File: config.mk
export PLATFORM = ihp-sg13g2
export DESIGN_NAME = signal_demodulator_flat
export DESIGN_NICKNAME = d
export VERILOG_FILES = /design/src/rtl/signal_demodulator_if.sv /design/src/rtl/signal_demodulator.sv /design/src/flat_wrapper.sv
export SDC_FILE = /design/constraint.sdc
export NUM_CORES = 1
export LEC_CHECK = 0
export BUFFER_PORTS_ARGS = -buffer_cell sg13g2_buf_4
export CORE_ASPECT_RATIO = 1.1
export CORE_MARGIN = 22
export CORE_UTILIZATION = 61
export CTS_CLUSTER_SIZE = 8
export DETAILED_ROUTE_END_ITERATION = 7
export PLACE_DENSITY = 0.87
export SLEW_MARGIN = 20
export SYNTH_ARGS = -nofsm -noshare
export SYNTH_HDL_FRONTEND = slang
export SYNTH_SLANG_ARGS = --single-unit
File: constraint.sdc
create_clock -name clk -period 2.6 [get_ports clk]
set_input_delay 0.13 -clock clk [delete_from_list [all_inputs] [get_ports clk]]
set_output_delay 0.13 -clock clk [all_outputs]
set_load 0.02 [all_outputs]
File: src/rtl/signal_demodulator_if.sv
// Sample-in / packet-out bundle for signal_demodulator.
// The slave modport is the demodulator's view and the master modport is the driver's view.
interface signal_demodulator_if #(
    parameter int DATA_WIDTH  = 8,
    parameter int PACKET_SIZE = 8
);
    logic signed [DATA_WIDTH-1:0] sample_in;
    logic                         sample_valid;
    logic                         resync;
    logic [PACKET_SIZE-1:0]       packet_out;
    logic                         packet_valid;
    logic                         packet_ready;
    logic                         sync_locked;
    logic                         overrun;

    modport master (
        output sample_in, sample_valid, resync, packet_ready,
        input  packet_out, packet_valid, sync_locked, overrun
    );

    modport slave (
        input  sample_in, sample_valid, resync, packet_ready,
        output packet_out, packet_valid, sync_locked, overrun
    );
endinterface

File: src/rtl/signal_demodulator.sv
// Integrate-and-dump BPSK demodulator with sync-word hunt and packet assembly.
// Defining DEMOD_DIFFERENTIAL_EN selects DBPSK decoding, where the delivered bit is the decision XOR the previous decision.
module signal_demodulator #(
    parameter int                    DATA_WIDTH      = 8,
    parameter int                    SAMPLES_PER_BIT = 16,
    parameter int                    PACKET_SIZE     = 8,
    parameter int                    SYNC_WIDTH      = 8,
    parameter logic [SYNC_WIDTH-1:0] SYNC_WORD       = SYNC_WIDTH'(8'hD5)
) (
    input logic clk,
    input logic rst,
    signal_demodulator_if.slave bus
);
    localparam int ACC_W = DATA_WIDTH + $clog2(SAMPLES_PER_BIT) + 1;
    localparam int PH_W  = $clog2(SAMPLES_PER_BIT);
    localparam int CNT_W = $clog2(PACKET_SIZE + 1);

    typedef enum logic {HUNT, COLLECT} state_t;

    logic [PH_W-1:0]         ph_q, ph_d;
    logic signed [ACC_W-1:0] acc_q, acc_d;
    logic                    strobe_q, strobe_d;
    logic                    bit_q, bit_d;
`ifdef DEMOD_DIFFERENTIAL_EN
    logic                    prev_q, prev_d;
`endif
    state_t                  state_q, state_d;
    logic [SYNC_WIDTH-1:0]   sync_q, sync_d;
    logic [PACKET_SIZE-1:0]  pkt_q, pkt_d;
    logic [CNT_W-1:0]        cnt_q, cnt_d;
    logic [PACKET_SIZE-1:0]  out_q, out_d;
    logic                    valid_q, valid_d;
    logic                    overrun_q, overrun_d;

    logic signed [ACC_W-1:0] term;
    logic signed [ACC_W-1:0] accSum;
    logic                    decision;
    logic                    deliver;
    logic [SYNC_WIDTH-1:0]   syncNext;
    logic [PACKET_SIZE-1:0]  pktNext;

    always_ff @(posedge clk or posedge rst) begin
        if (rst) begin
            ph_q      <= '0;
            acc_q     <= '0;
            strobe_q  <= 1'b0;
            bit_q     <= 1'b0;
`ifdef DEMOD_DIFFERENTIAL_EN
            prev_q    <= 1'b0;
`endif
            state_q   <= HUNT;
            sync_q    <= '0;
            pkt_q     <= '0;
            cnt_q     <= '0;
            out_q     <= '0;
            valid_q   <= 1'b0;
            overrun_q <= 1'b0;
        end else begin
            ph_q      <= ph_d;
            acc_q     <= acc_d;
            strobe_q  <= strobe_d;
            bit_q     <= bit_d;
`ifdef DEMOD_DIFFERENTIAL_EN
            prev_q    <= prev_d;
`endif
            state_q   <= state_d;
            sync_q    <= sync_d;
            pkt_q     <= pkt_d;
            cnt_q     <= cnt_d;
            out_q     <= out_d;
            valid_q   <= valid_d;
            overrun_q <= overrun_d;
        end
    end

    // Correlate against a square carrier: +sample in the first half-symbol, -sample in the second.
    always_comb begin
        ph_d     = ph_q;
        acc_d    = acc_q;
        strobe_d = 1'b0;
        bit_d    = bit_q;
`ifdef DEMOD_DIFFERENTIAL_EN
        prev_d   = prev_q;
`endif
        term     = {{(ACC_W-DATA_WIDTH){bus.sample_in[DATA_WIDTH-1]}}, bus.sample_in};
        if (ph_q >= PH_W'(SAMPLES_PER_BIT/2))
            term = -term;
        accSum   = acc_q + term;
        decision = !accSum[ACC_W-1] && (accSum != '0);

        if (bus.resync) begin
            ph_d  = '0;
            acc_d = '0;
`ifdef DEMOD_DIFFERENTIAL_EN
            prev_d = 1'b0;
`endif
        end else if (bus.sample_valid) begin
            if (ph_q == PH_W'(SAMPLES_PER_BIT-1)) begin
                ph_d     = '0;
                acc_d    = '0;
                strobe_d = 1'b1;
`ifdef DEMOD_DIFFERENTIAL_EN
                bit_d    = decision ^ prev_q;
                prev_d   = decision;
`else
                bit_d    = decision;
`endif
            end else begin
                ph_d  = ph_q + PH_W'(1);
                acc_d = accSum;
            end
        end
    end

    // Sync hunt, payload collection and the single-entry output holding register.
    always_comb begin
        state_d   = state_q;
        sync_d    = sync_q;
        pkt_d     = pkt_q;
        cnt_d     = cnt_q;
        out_d     = out_q;
        valid_d   = valid_q;
        overrun_d = overrun_q;
        deliver   = 1'b0;
        syncNext  = {sync_q[SYNC_WIDTH-2:0], bit_q};
        pktNext   = {pkt_q[PACKET_SIZE-2:0], bit_q};

        if (bus.resync) begin
            state_d = HUNT;
            sync_d  = '0;
            pkt_d   = '0;
            cnt_d   = '0;
        end else if (strobe_q) begin
            case (state_q)
                HUNT: begin
                    if (syncNext == SYNC_WORD) begin
                        state_d = COLLECT;
                        cnt_d   = '0;
                        sync_d  = '0;
                    end else begin
                        sync_d = syncNext;
                    end
                end
                COLLECT: begin
                    pkt_d = pktNext;
                    cnt_d = cnt_q + CNT_W'(1);
                    if (cnt_q == CNT_W'(PACKET_SIZE-1)) begin
                        deliver = 1'b1;
                        state_d = HUNT;
                        cnt_d   = '0;
                    end
                end
                default: state_d = HUNT;
            endcase
        end

        if (deliver && (!valid_q || bus.packet_ready)) begin
            out_d   = pktNext;
            valid_d = 1'b1;
        end else if (deliver) begin
            overrun_d = 1'b1;
        end else if (valid_q && bus.packet_ready) begin
            valid_d = 1'b0;
        end
    end

    assign bus.packet_out   = out_q;
    assign bus.packet_valid = valid_q;
    assign bus.sync_locked  = (state_q == COLLECT);
    assign bus.overrun      = overrun_q;
endmodule
File: src/flat_wrapper.sv
// flat-port wrapper written by rule: the top's interface ports become plain ports
module signal_demodulator_flat 
#(
    parameter int                    DATA_WIDTH      = 8,
    parameter int                    SAMPLES_PER_BIT = 16,
    parameter int                    PACKET_SIZE     = 8,
    parameter int                    SYNC_WIDTH      = 8,
    parameter logic [SYNC_WIDTH-1:0] SYNC_WORD       = SYNC_WIDTH'(8'hD5)
)
  (clk, rst, bus_sample_in, bus_sample_valid, bus_resync, bus_packet_ready, bus_packet_out, bus_packet_valid, bus_sync_locked, bus_overrun);
  signal_demodulator_if #(.DATA_WIDTH(DATA_WIDTH), .PACKET_SIZE(PACKET_SIZE)) bus_i ();
  input logic clk;
  input logic rst;
  input wire logic [$bits(bus_i.sample_in)-1:0] bus_sample_in;
  input wire logic [$bits(bus_i.sample_valid)-1:0] bus_sample_valid;
  input wire logic [$bits(bus_i.resync)-1:0] bus_resync;
  input wire logic [$bits(bus_i.packet_ready)-1:0] bus_packet_ready;
  output wire logic [$bits(bus_i.packet_out)-1:0] bus_packet_out;
  output wire logic [$bits(bus_i.packet_valid)-1:0] bus_packet_valid;
  output wire logic [$bits(bus_i.sync_locked)-1:0] bus_sync_locked;
  output wire logic [$bits(bus_i.overrun)-1:0] bus_overrun;
  assign bus_i.sample_in = bus_sample_in;
  assign bus_i.sample_valid = bus_sample_valid;
  assign bus_i.resync = bus_resync;
  assign bus_i.packet_ready = bus_packet_ready;
  assign bus_packet_out = bus_i.packet_out;
  assign bus_packet_valid = bus_i.packet_valid;
  assign bus_sync_locked = bus_i.sync_locked;
  assign bus_overrun = bus_i.overrun;
  signal_demodulator #(.DATA_WIDTH(DATA_WIDTH), .SAMPLES_PER_BIT(SAMPLES_PER_BIT), .PACKET_SIZE(PACKET_SIZE), .SYNC_WIDTH(SYNC_WIDTH), .SYNC_WORD(SYNC_WORD)) u_core (.clk(clk), .rst(rst), .bus(bus_i));
endmodule
Word-level counts from Yosys, hierarchy flattened --
Index checks and enable logic that the tools add are counted.
Cells by class: add/sub/neg operators 4, order comparisons 1, eq/ne operators 6, mux-type cells 34, bitwise operators 3, reduce and logical (&&, ||, !) cells 17
Operators with widths (count):
- 13-bit two-way mux | 4
- 7-bit two-way mux | 7
- 4-bit two-way mux | 7
- 1-bit two-way mux | 14
- 13-bit adder | 1
- 8-bit negator with 13-bit output | 1
- 13-bit nonzero test | 1
- 2-bit AND reduction | 5
- 4-bit by 1-bit adder with 4-bit output, second input constant | 2
- 8-bit equality test, second input constant | 1
- 4-bit one-hot mux with 2 select lines | 1
- 2-bit nonzero test | 4
- 4-bit by 3-bit equality test with 1-bit output, second input constant | 1
- 4-bit equality test, second input constant | 1
- 4-bit >= comparator, second input constant | 1
- 2-bit inequality test, second input constant | 2
- 1-bit logical AND | 3
- 3-bit by 2-bit inequality test with 1-bit output, second input constant | 1
- 1-bit NOT | 3
- 3-bit AND reduction | 1
- 1-bit zero test | 2
- 1-bit one-hot mux with 2 select lines | 1
- 1-bit logical OR | 1
Storage, ports and cells: flip-flop bits (word level) 48, bits of input ports 13, output and inout bits 11, logic and storage cells 76

Depth between registers and ports, before layout --
Gate-level depths: netlist (run 1).
depth in word-level cells 8, mapped depth 13, depth with buffers taken out 10

Worst setup path before layout (run 1) --
No wires, ideal clock.
path kind input to register, start point input port bus_sample_in[0], end point register u_core.bit_q, library setup time 142 ps, data arrival time 1780 ps, data required time 2458 ps, setup slack 678 ps, stages on the path 13, buffers on the path 3, cell sequence buf_16 -> or3_2 -> buf_4 -> a221oi_1 -> nand2b_1 -> a22oi_1 -> and2_1 -> buf_1 -> nand3_1 -> a221oi_1 -> mux2_1 -> nor4_1 -> a221oi_1
Between the ends: longest elaborated chain between the ends 5, elaborated cells on any way between the ends 6, those cells by class add/sub: 2; mux: 1; reduce/logical: 3
Ends and longest elaborated chain:
- start, declared | line flat_wrapper.sv:14 | input wire logic [$bits(bus_i.sample_in)-1:0] bus_sample_in;
- 8-bit negator with 13-bit output | line signal_demodulator.sv:87 | term = -term;
- 13-bit two-way mux * | line signal_demodulator.sv:86 | if (ph_q >= PH_W'(SAMPLES_PER_BIT/2))
- 13-bit adder * | line signal_demodulator.sv:88 | accSum = acc_q + term;
- 13-bit nonzero test / 1-bit zero test (equally long branches) | line signal_demodulator.sv:89 | decision = !accSum[ACC_W-1] && (accSum != '0);
- 1-bit logical AND * | line signal_demodulator.sv:89
- end signal, assigned | line signal_demodulator.sv:62 | bit_q <= bit_d;
- end, declared | line signal_demodulator.sv:23 | logic bit_q, bit_d;
Mark *: on every way between the ends. The rest lies on a longest branch, timed or not. A chain may end at the register's enable or synchronous reset.

Worst setup path in the final report (run 1) --
start point register u_core.ph_q[3], end point register u_core.bit_q
Between the ends: longest elaborated chain between the ends 5, elaborated cells on any way between the ends 8, those cells by class add/sub: 1; order compare: 1; eq/ne: 1; mux: 1; reduce/logical: 4
Ends and longest elaborated chain:
- start, declared | line signal_demodulator.sv:20 | logic [PH_W-1:0] ph_q, ph_d;
- start signal, assigned | line signal_demodulator.sv:59 | ph_q <= ph_d;
- 4-bit >= comparator | line signal_demodulator.sv:86
- 13-bit two-way mux | line signal_demodulator.sv:86
- 13-bit adder | line signal_demodulator.sv:88
- 13-bit nonzero test / 1-bit zero test (equally long branches) | line signal_demodulator.sv:89
- 1-bit logical AND | line signal_demodulator.sv:89
Parallel ways exist; a longest one is shown, timed or not.

==> results of run 1 <==
[cell families (layout without fill, tap and decap cells)]
kind of cell,after synthesis,after routing,share of synthesized area [%]
muxes,12,12,3.60
buffers and inverters,48,68,8.26
AOI/OAI and AO/OA,91,91,15.1
and+or+nand+nor,194,194,28.4
xor gates and xnor gates,26,26,6.18
DFF,48,48,38.5
[Yosys cell counts, types with 3 or more instances]
cell | n | area share, %
or2_2 | 3 | 0.53
xor2_1 | 6 | 1.4
buf_2 | 3 | 0.45
nor4_2 | 3 | 1.1
inv_1 | 15 | 1.3
a21oi_1 | 28 | 4.2
a21o_1 | 12 | 2.5
nor4_1 | 3 | 0.53
nand2b_1 | 8 | 1.2
nor2b_1 | 17 | 2.5
nor2_1 | 31 | 3.7
nand2_1 | 57 | 6.8
buf_1 | 18 | 2.1
buf_4 | 5 | 1.2
a22oi_1 | 10 | 1.8
nor3_1 | 14 | 2.1
o21ai_1 | 35 | 5.2
xnor2_1 | 20 | 4.8
or2_1 | 4 | 0.59
and2_1 | 17 | 2.5
or3_1 | 4 | 0.83
a221oi_1 | 6 | 1.4
mux2_1 | 11 | 3.3
nand3_1 | 15 | 2.2
nand4_1 | 7 | 1.2
buf_8 | 4 | 1.5
dfrbpq_1 | 48 | 39
[power breakdown]
| group | internal (mW) | switching, mW |
|---|---|---|
| Combinational | 0.106 | 0.132 |
| Sequential | 1.03 | 0.0280 |
| Clock | 0.127 | 0.147 |
[cells in the final DEF, fill, tap and decap left out, drive strengths merged, types with 15 or more instances in the layout]
cell and instances:
nand2 58, buf 52, dfrbpq 48, o21ai 35, nor2 31, a21oi 28, xnor2 20, nor2b 17
and2 17, inv 16, nand3 15, nor3 15
[sequential cells by signal, indices dropped and copies added (netlist names)]
| register | flops |
|---|---|
| u_core.bit_q | 1 |
| u_core.sync_q | 7 |
| u_core.ph_q | 4 |
| u_core.acc_q | 13 |
| u_core.bus.sync_locked | 1 |
| u_core.bus.packet_valid | 1 |
| u_core.pkt_q | 7 |
| u_core.bus.overrun | 1 |
| u_core.cnt_q | 4 |
| u_core.bus.packet_out | 8 |
| u_core.strobe_q | 1 |
[metal layers]
| layer | global-route usage, % | up-vias | wire (um) |
|---|---|---|---|
| Metal5 | 0 | - | 0 |
| Metal4 | 0.299 | 0 | 417 |
| Metal3 | 9.21 | 83 | 3860 |
| Metal2 | 18.7 | 1295 | 5260 |
| Metal1 | - | 1505 | - |
[worst reg2reg max path, delay by kind of cell, from the launching register on]
kind,cells,stage delay (ns)
simple gates,4,0.65
mux,1,0.22
flops,1,0.28
xor+xnor,1,0.16
compound gates,4,0.72
[area by class of cell]
type	instances	share of cell area [%]
timing repair buffer	43	7.63
multi-input combinational	323	51.6
inverter	16	1.41
sequential	48	37.3
clock buffer	9	2.07
[metrics by stage]
step | hold WS [ns] | cell area (um^2) | power (mW) | utilization (%)
6_report | 0.0638 | 6300 | 1.57 | 65.0
3_5_place_dp | 0.281 | 6170 | 1.31 | 63.6
5_1_grt | 0.0388 | 6300 | 1.64 | 65.0
4_1_cts | 0.0445 | 6300 | 1.58 | 65.0
3_3_place_gp | 0.277 | 6170 | 1.30 | 63.6
2_1_floorplan | 0.268 | 6110 | 1.28 | -
[how the worst min path moves through the flow]
stage,cells after the start,startpoint,to
5_1_grt,2,bus_resync,u_core.ph_q[3]
3_5_place_dp,1,u_core.bus.overrun,u_core.bus.overrun
6_report,2,bus_resync,u_core.ph_q[3]
4_1_cts,2,bus_resync,u_core.ph_q[3]
2_1_floorplan,1,u_core.cnt_q[3],u_core.cnt_q[3]
3_3_place_gp,1,u_core.bus.overrun,u_core.bus.overrun
==> flow_summary.yaml, run 1 <==
pwr:
  power_leakage_nw: 245
  peakVddDrop_mv: 2.48
  p_per_area_nw_per_um2: 250
sta:
  finalSetupViolCount: 0
  finalWorstSetupSlack_ns: 0.419
  finalCritPeriodShare_pct: 83.9
  fin_tns_setup_ns: 0
  relSlewSlack_pct: 84.8
  hold_viol_final: 0
  timing.fmax_mhz: 459
  max_slew.worst_pin.slew_ns: 0.381
  fin_worst_skew_ns: 0.00505
  slew_violations: 0
  fanout_violations: 0
  rsz0062_at_grt: "no"
  period_needed_ns: 2.18
cells_and_area:
  antennaDiodeCount: 0
  area_growth_pct: 3.21
  multiInputGateArea_um2: 3250
  seqCellArea_um2: 2350
  drive_gt1_share_pct: 10.7
  fillCellCount: 485
  nets: 454
  stdcell_count: 439
worst_setup_path:
  crit_fanout: 8
  crit_type: "reg -> reg"
  r2r_slack_ns: 0.42
  cp_common_cell: "a221oi_1"
  worstRegToRegCells: 10
  cp-start-kind: "flop"
  end_kind: "flop"
  path_cells: "o21ai_1 -> xnor2_1 -> or2_2 -> a221oi_1 -> or3_1 -> nand3_1 -> a221oi_1 -> mux2_1 -> nor4_1 -> a221oi_1"
  critical-path-top-delay-family: "compound AO/OA/AOI/OAI gates"
  critPathBufInv: 0
  max_stage_delay_ns: 0.28
  worstSetupEndpoint: "u_core.bit_q"
  r2r-start: "u_core.ph_q[3]"
  r2r-end: "u_core.bit_q"
  worst_ep_required_time_ns: 2.68
  cp.arrival_ns: 2.26
  cp_slowest_cell: "dfrbpq_1"
  crit_start: "u_core.ph_q[3]"
  worst-path-stages: 10
route:
  drt-initial-drc-count: 209
  drtPass1Iterations: 4
  vias_per_cell: 6.57
  final_antenna_net_count: 0
  drc: 0
  wirelength_um: 9540
  avgRoutedWirePerCell_um: 21.7
  vias: 2883
place:
  io_buffers: 23
  gp_congestion: 0.489
  dpl_worst_slack_ns: 0.344
  placedCellCount: 430
  dp.final_hpwl_um: 7600
worst_hold_path:
  min_path_type: "in -> reg"
clocking:
  root_buffer: "buf_4"
  post-cts-setup-buffers: 0
  clkTransAtPathRegs_ns: 0.04
  cts_buffer_depth: 2
  clk_latency_ns: 0.23
  cts_tree: "done"
  htreeDepth: 3
  post_cts_resized: 0
  ctsHoldBuffers: 0
  cts_inserted_buffers: 9
  cts.sinks: 48
logic_synthesis:
  ys_seq_area_share_pct: 38.5
  netlist_area_um2: 6110
  ys.flop_type: "dfrbpq_1"
  syn_nets: 432
  syn_avg_cell_area_um2: 14.6
  ys_ff_latch: 48
  yosys_warnings: 1
  synth.distinct_cells: 38
  netlist_instances: 419
die:
  die_h_um: 149
  num_rows: 27
  initial_core_util_pct: 62.9
  ioPinCount: 24
  nWellTaps: 0
  core_region_area_um2: 9700
  die_area_um2: 20800
  dieWidth_um: 139
grt:
  grt_pass1_wl_um: 16200
  grt-ovfl-total: 0
  first_global_vias: 2817
  grt_use_total_pct: 6.72
  grt_max_degree: 9
  antenna_found_initial: 0
run:
  cap_violations: 0
outcome:
  status: "complete, no violations"
No activity file was read; power rests on OpenSTA's default activity.
==> run 2, diff against run 1 <==
--- a/config.mk
+++ b/config.mk
@@ -5,13 +5,14 @@
 export SDC_FILE = /design/constraint.sdc
 export NUM_CORES = 1
 export LEC_CHECK = 0
+export ABC_AREA = 1
 export BUFFER_PORTS_ARGS = -buffer_cell sg13g2_buf_4
 export CORE_ASPECT_RATIO = 1.1
 export CORE_MARGIN = 22
-export CORE_UTILIZATION = 61
+export CORE_UTILIZATION = 59
 export CTS_CLUSTER_SIZE = 8
 export DETAILED_ROUTE_END_ITERATION = 7
-export PLACE_DENSITY = 0.87
+export PLACE_DENSITY = 0.86
 export SLEW_MARGIN = 20
 export SYNTH_ARGS = -nofsm -noshare
 export SYNTH_HDL_FRONTEND = slang
==> constraint.sdc (replaced) <==
create_clock -name clk -period 2.2 [get_ports clk]
set_input_delay 0.11 -clock clk [delete_from_list [all_inputs] [get_ports clk]]
set_output_delay 0.11 -clock clk [all_outputs]
set_load 0.02 [all_outputs]
==> flow_summary.yaml, run 2 <==
outcome:
  status: "complete, no violations"
grt:
  grt_max_degree: 9
  first_global_vias: 2117
  grt-ovfl-total: 0
  grt_pass1_wl_um: 12100
  antenna_found_initial: 0
  grt_use_total_pct: 6.00
clocking:
  clkTransAtPathRegs_ns: 0.04
  root_buffer: "buf_4"
  cts.sinks: 48
  post_cts_resized: 0
  post-cts-setup-buffers: 0
  ctsHoldBuffers: 0
  cts_buffer_depth: 2
  cts_tree: "done"
  cts_inserted_buffers: 9
  htreeDepth: 3
  clk_latency_ns: 0.22
worst_setup_path:
  worst_ep_required_time_ns: 2.30
  crit_type: "reg -> reg"
  r2r_slack_ns: 0.19
  end_kind: "flop"
  worstRegToRegCells: 21
  cp-start-kind: "flop"
  cp.arrival_ns: 2.12
  r2r-end: "u_core.bit_q"
  crit_fanout: 5
  r2r-start: "u_core.ph_q[3]"
route:
  final_antenna_net_count: 0
  drt-initial-drc-count: 120
  avgRoutedWirePerCell_um: 19.5
  wl_metal2_um: 3950
  wirelength_um: 7180
  drc: 0
  drtPass1Iterations: 4
  routed-wl-metal4_um: 334
  vias_per_cell: 5.67
  vias: 2088
  wl_metal3_um: 2870
cells_and_area:
  nets: 383
  postLayoutCellArea_um2: 5210
  final_cell_mix: "67 x nand2_1, 58 x inv_1, 48 x dfrbpq_1"
  largest_reg_flops: 13
  fillCellCount: 379
  antennaDiodeCount: 0
  drive_gt1_share_pct: 12.2
  mostFrequentLayoutCell: "nand2_1"
  regMostFlops: "u_core.acc_q"
  area_growth_pct: 12.0
place:
  placed_area_um2: 5080
  io_buffers: 23
  dpl_worst_slack_ns: 0.229
  dp.final_hpwl_um: 5890
  gp_congestion: 0.485
pwr:
  p_sw_uw: 323
  intPower_mw: 1.48
  combPwrFrac_pct: 12.6
  power_leakage_nw: 180
  p_seq_share_pct: 69.7
  p_per_area_nw_per_um2: 345
  peakVddDrop_mv: 2.81
  swShare_pct: 17.9
  clock_power_share_pct: 17.7
logic_synthesis:
  yosys_warnings: 1
  ys_ff_latch: 48
  ys.flop_type: "dfrbpq_1"
  netlist_area_um2: 4660
  netlist_instances: 323
  synth_common_cells: "67 x nand2_1, 58 x inv_1, 48 x dfrbpq_1"
  synth_top_area_share_pct: 50.5
  ys_seq_area_share_pct: 50.5
  syn_nets: 336
  synth_area_leaders: "dfrbpq_1 51%, nand2_1 10%, o21ai_1 8.0%"
  syn_avg_cell_area_um2: 14.4
  synth_most_common_cell: "nand2_1"
  yosys.area.top_type: "dfrbpq_1"
  synth.distinct_cells: 24
die:
  core_region_area_um2: 7660
  initial_core_util_pct: 60.7
  ioPinCount: 24
  die_h_um: 137
  num_rows: 24
  dieWidth_um: 129
  die_area_um2: 17700
  nWellTaps: 0
sta:
  finalSetupViolCount: 0
  finalWorstSetupSlack_ns: 0.188
  timing.fmax_mhz: 497
  period_needed_ns: 2.01
  finalCritPeriodShare_pct: 91.4
  hold_viol_final: 0
  fin_worst_skew_ns: 0.00482
  slew_violations: 0
  fanout_violations: 0
  max_slew.worst_pin.slew_ns: 0.342
  relSlewSlack_pct: 86.4
run:
  cap_violations: 0
worst_hold_path:
  holdPathStages: 2
  whs_endpoint: "u_core.ph_q[1]"
  min_from: "bus_sample_valid"
  min_path_type: "in -> reg"
[run 2: cell count changes after synthesis, moves of 7 or more]
cell / delta
nand2_2: +7
nor2b_1: -14
a21o_1: -12
a21oi_1: -16
a22oi_1: -8
nand2_1: +10
mux2_1: -11
buf_1: -16
nor2_1: -10
inv_1: +43
nor3_1: -11
and2_1: -16
[run 2: area by class of cell]
class / instances / area, um^2 / share of cell area [%]
Multi-Input combinational cell: 215 / 1970 / 37.9
Timing Repair Buffer: 38 / 443 / 8.49
Clock buffer: 9 / 131 / 2.51
Inverter: 58 / 316 / 6.05
Sequential cell: 48 / 2350 / 45.1
[run 2: critical path: stages (launching register included)]
cell and delay, ns:
dfrbpq_1 0.24, nor2b_2 0.15, nand2_1 0.08, a21oi_1 0.13
a21oi_2 0.06, o21ai_1 0.14, nand2_1 0.10, nand2_2 0.06
nand2_2 0.05, nand2_2 0.05, nand2_2 0.05, nand3_1 0.05
nand3_1 0.14, nand2_2 0.06, nand3_1 0.11, nand2_2 0.06
nand3_1 0.11, nand2_1 0.07, nand2b_2 0.05, nand2_2 0.04
nand3_1 0.07, nand2_1 0.04
[run 2: routing by layer]
layer   global-route usage, %  vias to the layer above  part of all wire (%)
Metal3                   8.79                       58                    40
Metal4                  0.130                        2                   4.7
Metal5                      0                        -                  0.33
Metal2                   15.8                      873                    55
Metal1                      -                     1155                     -
[run 2: worst max path at each step]
stage | slack, ns | cells past startpoint | end | startpoint
final | 0.19 | 21 | u_core.bit_q | u_core.ph_q[3]
after floorplan | 0.47 | 20 | u_core.bit_q | u_core.ph_q[3]
after global routing | -0.02 | 20 | u_core.bit_q | u_core.ph_q[3]
after CTS | 0.21 | 20 | u_core.bit_q | u_core.ph_q[3]
after detailed placement | 0.23 | 20 | u_core.bit_q | u_core.ph_q[3]
after global placement | 0.38 | 20 | u_core.bit_q | u_core.ph_q[3]
[run 2: cells by family (layout without fill, tap and decap cells)]
kind of cell    count (synthesis)  count (layout)  synth area share (%)
xor+xnor                       24              24                  7.48
flops                          48              48                  50.5
simple gates                  134             134                  23.5
buf+inv                        60             105                  7.09
compound gates                 57              57                  11.4
[run 2: per-stage QoR]
step / power [mW] / hold WS (ns) / util [%] / cells / setup TNS [ns]
after global placement: 1.48 / 0.257 / 66.2 / 358 / 0
after global routing: 1.86 / 0.0291 / 68.0 / 368 / -0.0204
after CTS: 1.81 / 0.0361 / 67.9 / 367 / 0
after floorplan: 1.43 / 0.181 / - / 323 / 0
after detailed placement: 1.49 / 0.260 / 66.2 / 358 / 0
final: 1.80 / 0.0506 / 68.0 / 368 / 0
[run 2: power by group through the flow]
stage | clock, mW | sequential, mW | combinational [mW]
finish | 0.319 | 1.25 | 0.226
global route | 0.354 | 1.26 | 0.253
CTS | 0.329 | 1.25 | 0.224
detailed placement | 0 | 1.27 | 0.224
global placement | 0 | 1.27 | 0.213
floorplan | 0 | 1.27 | 0.168
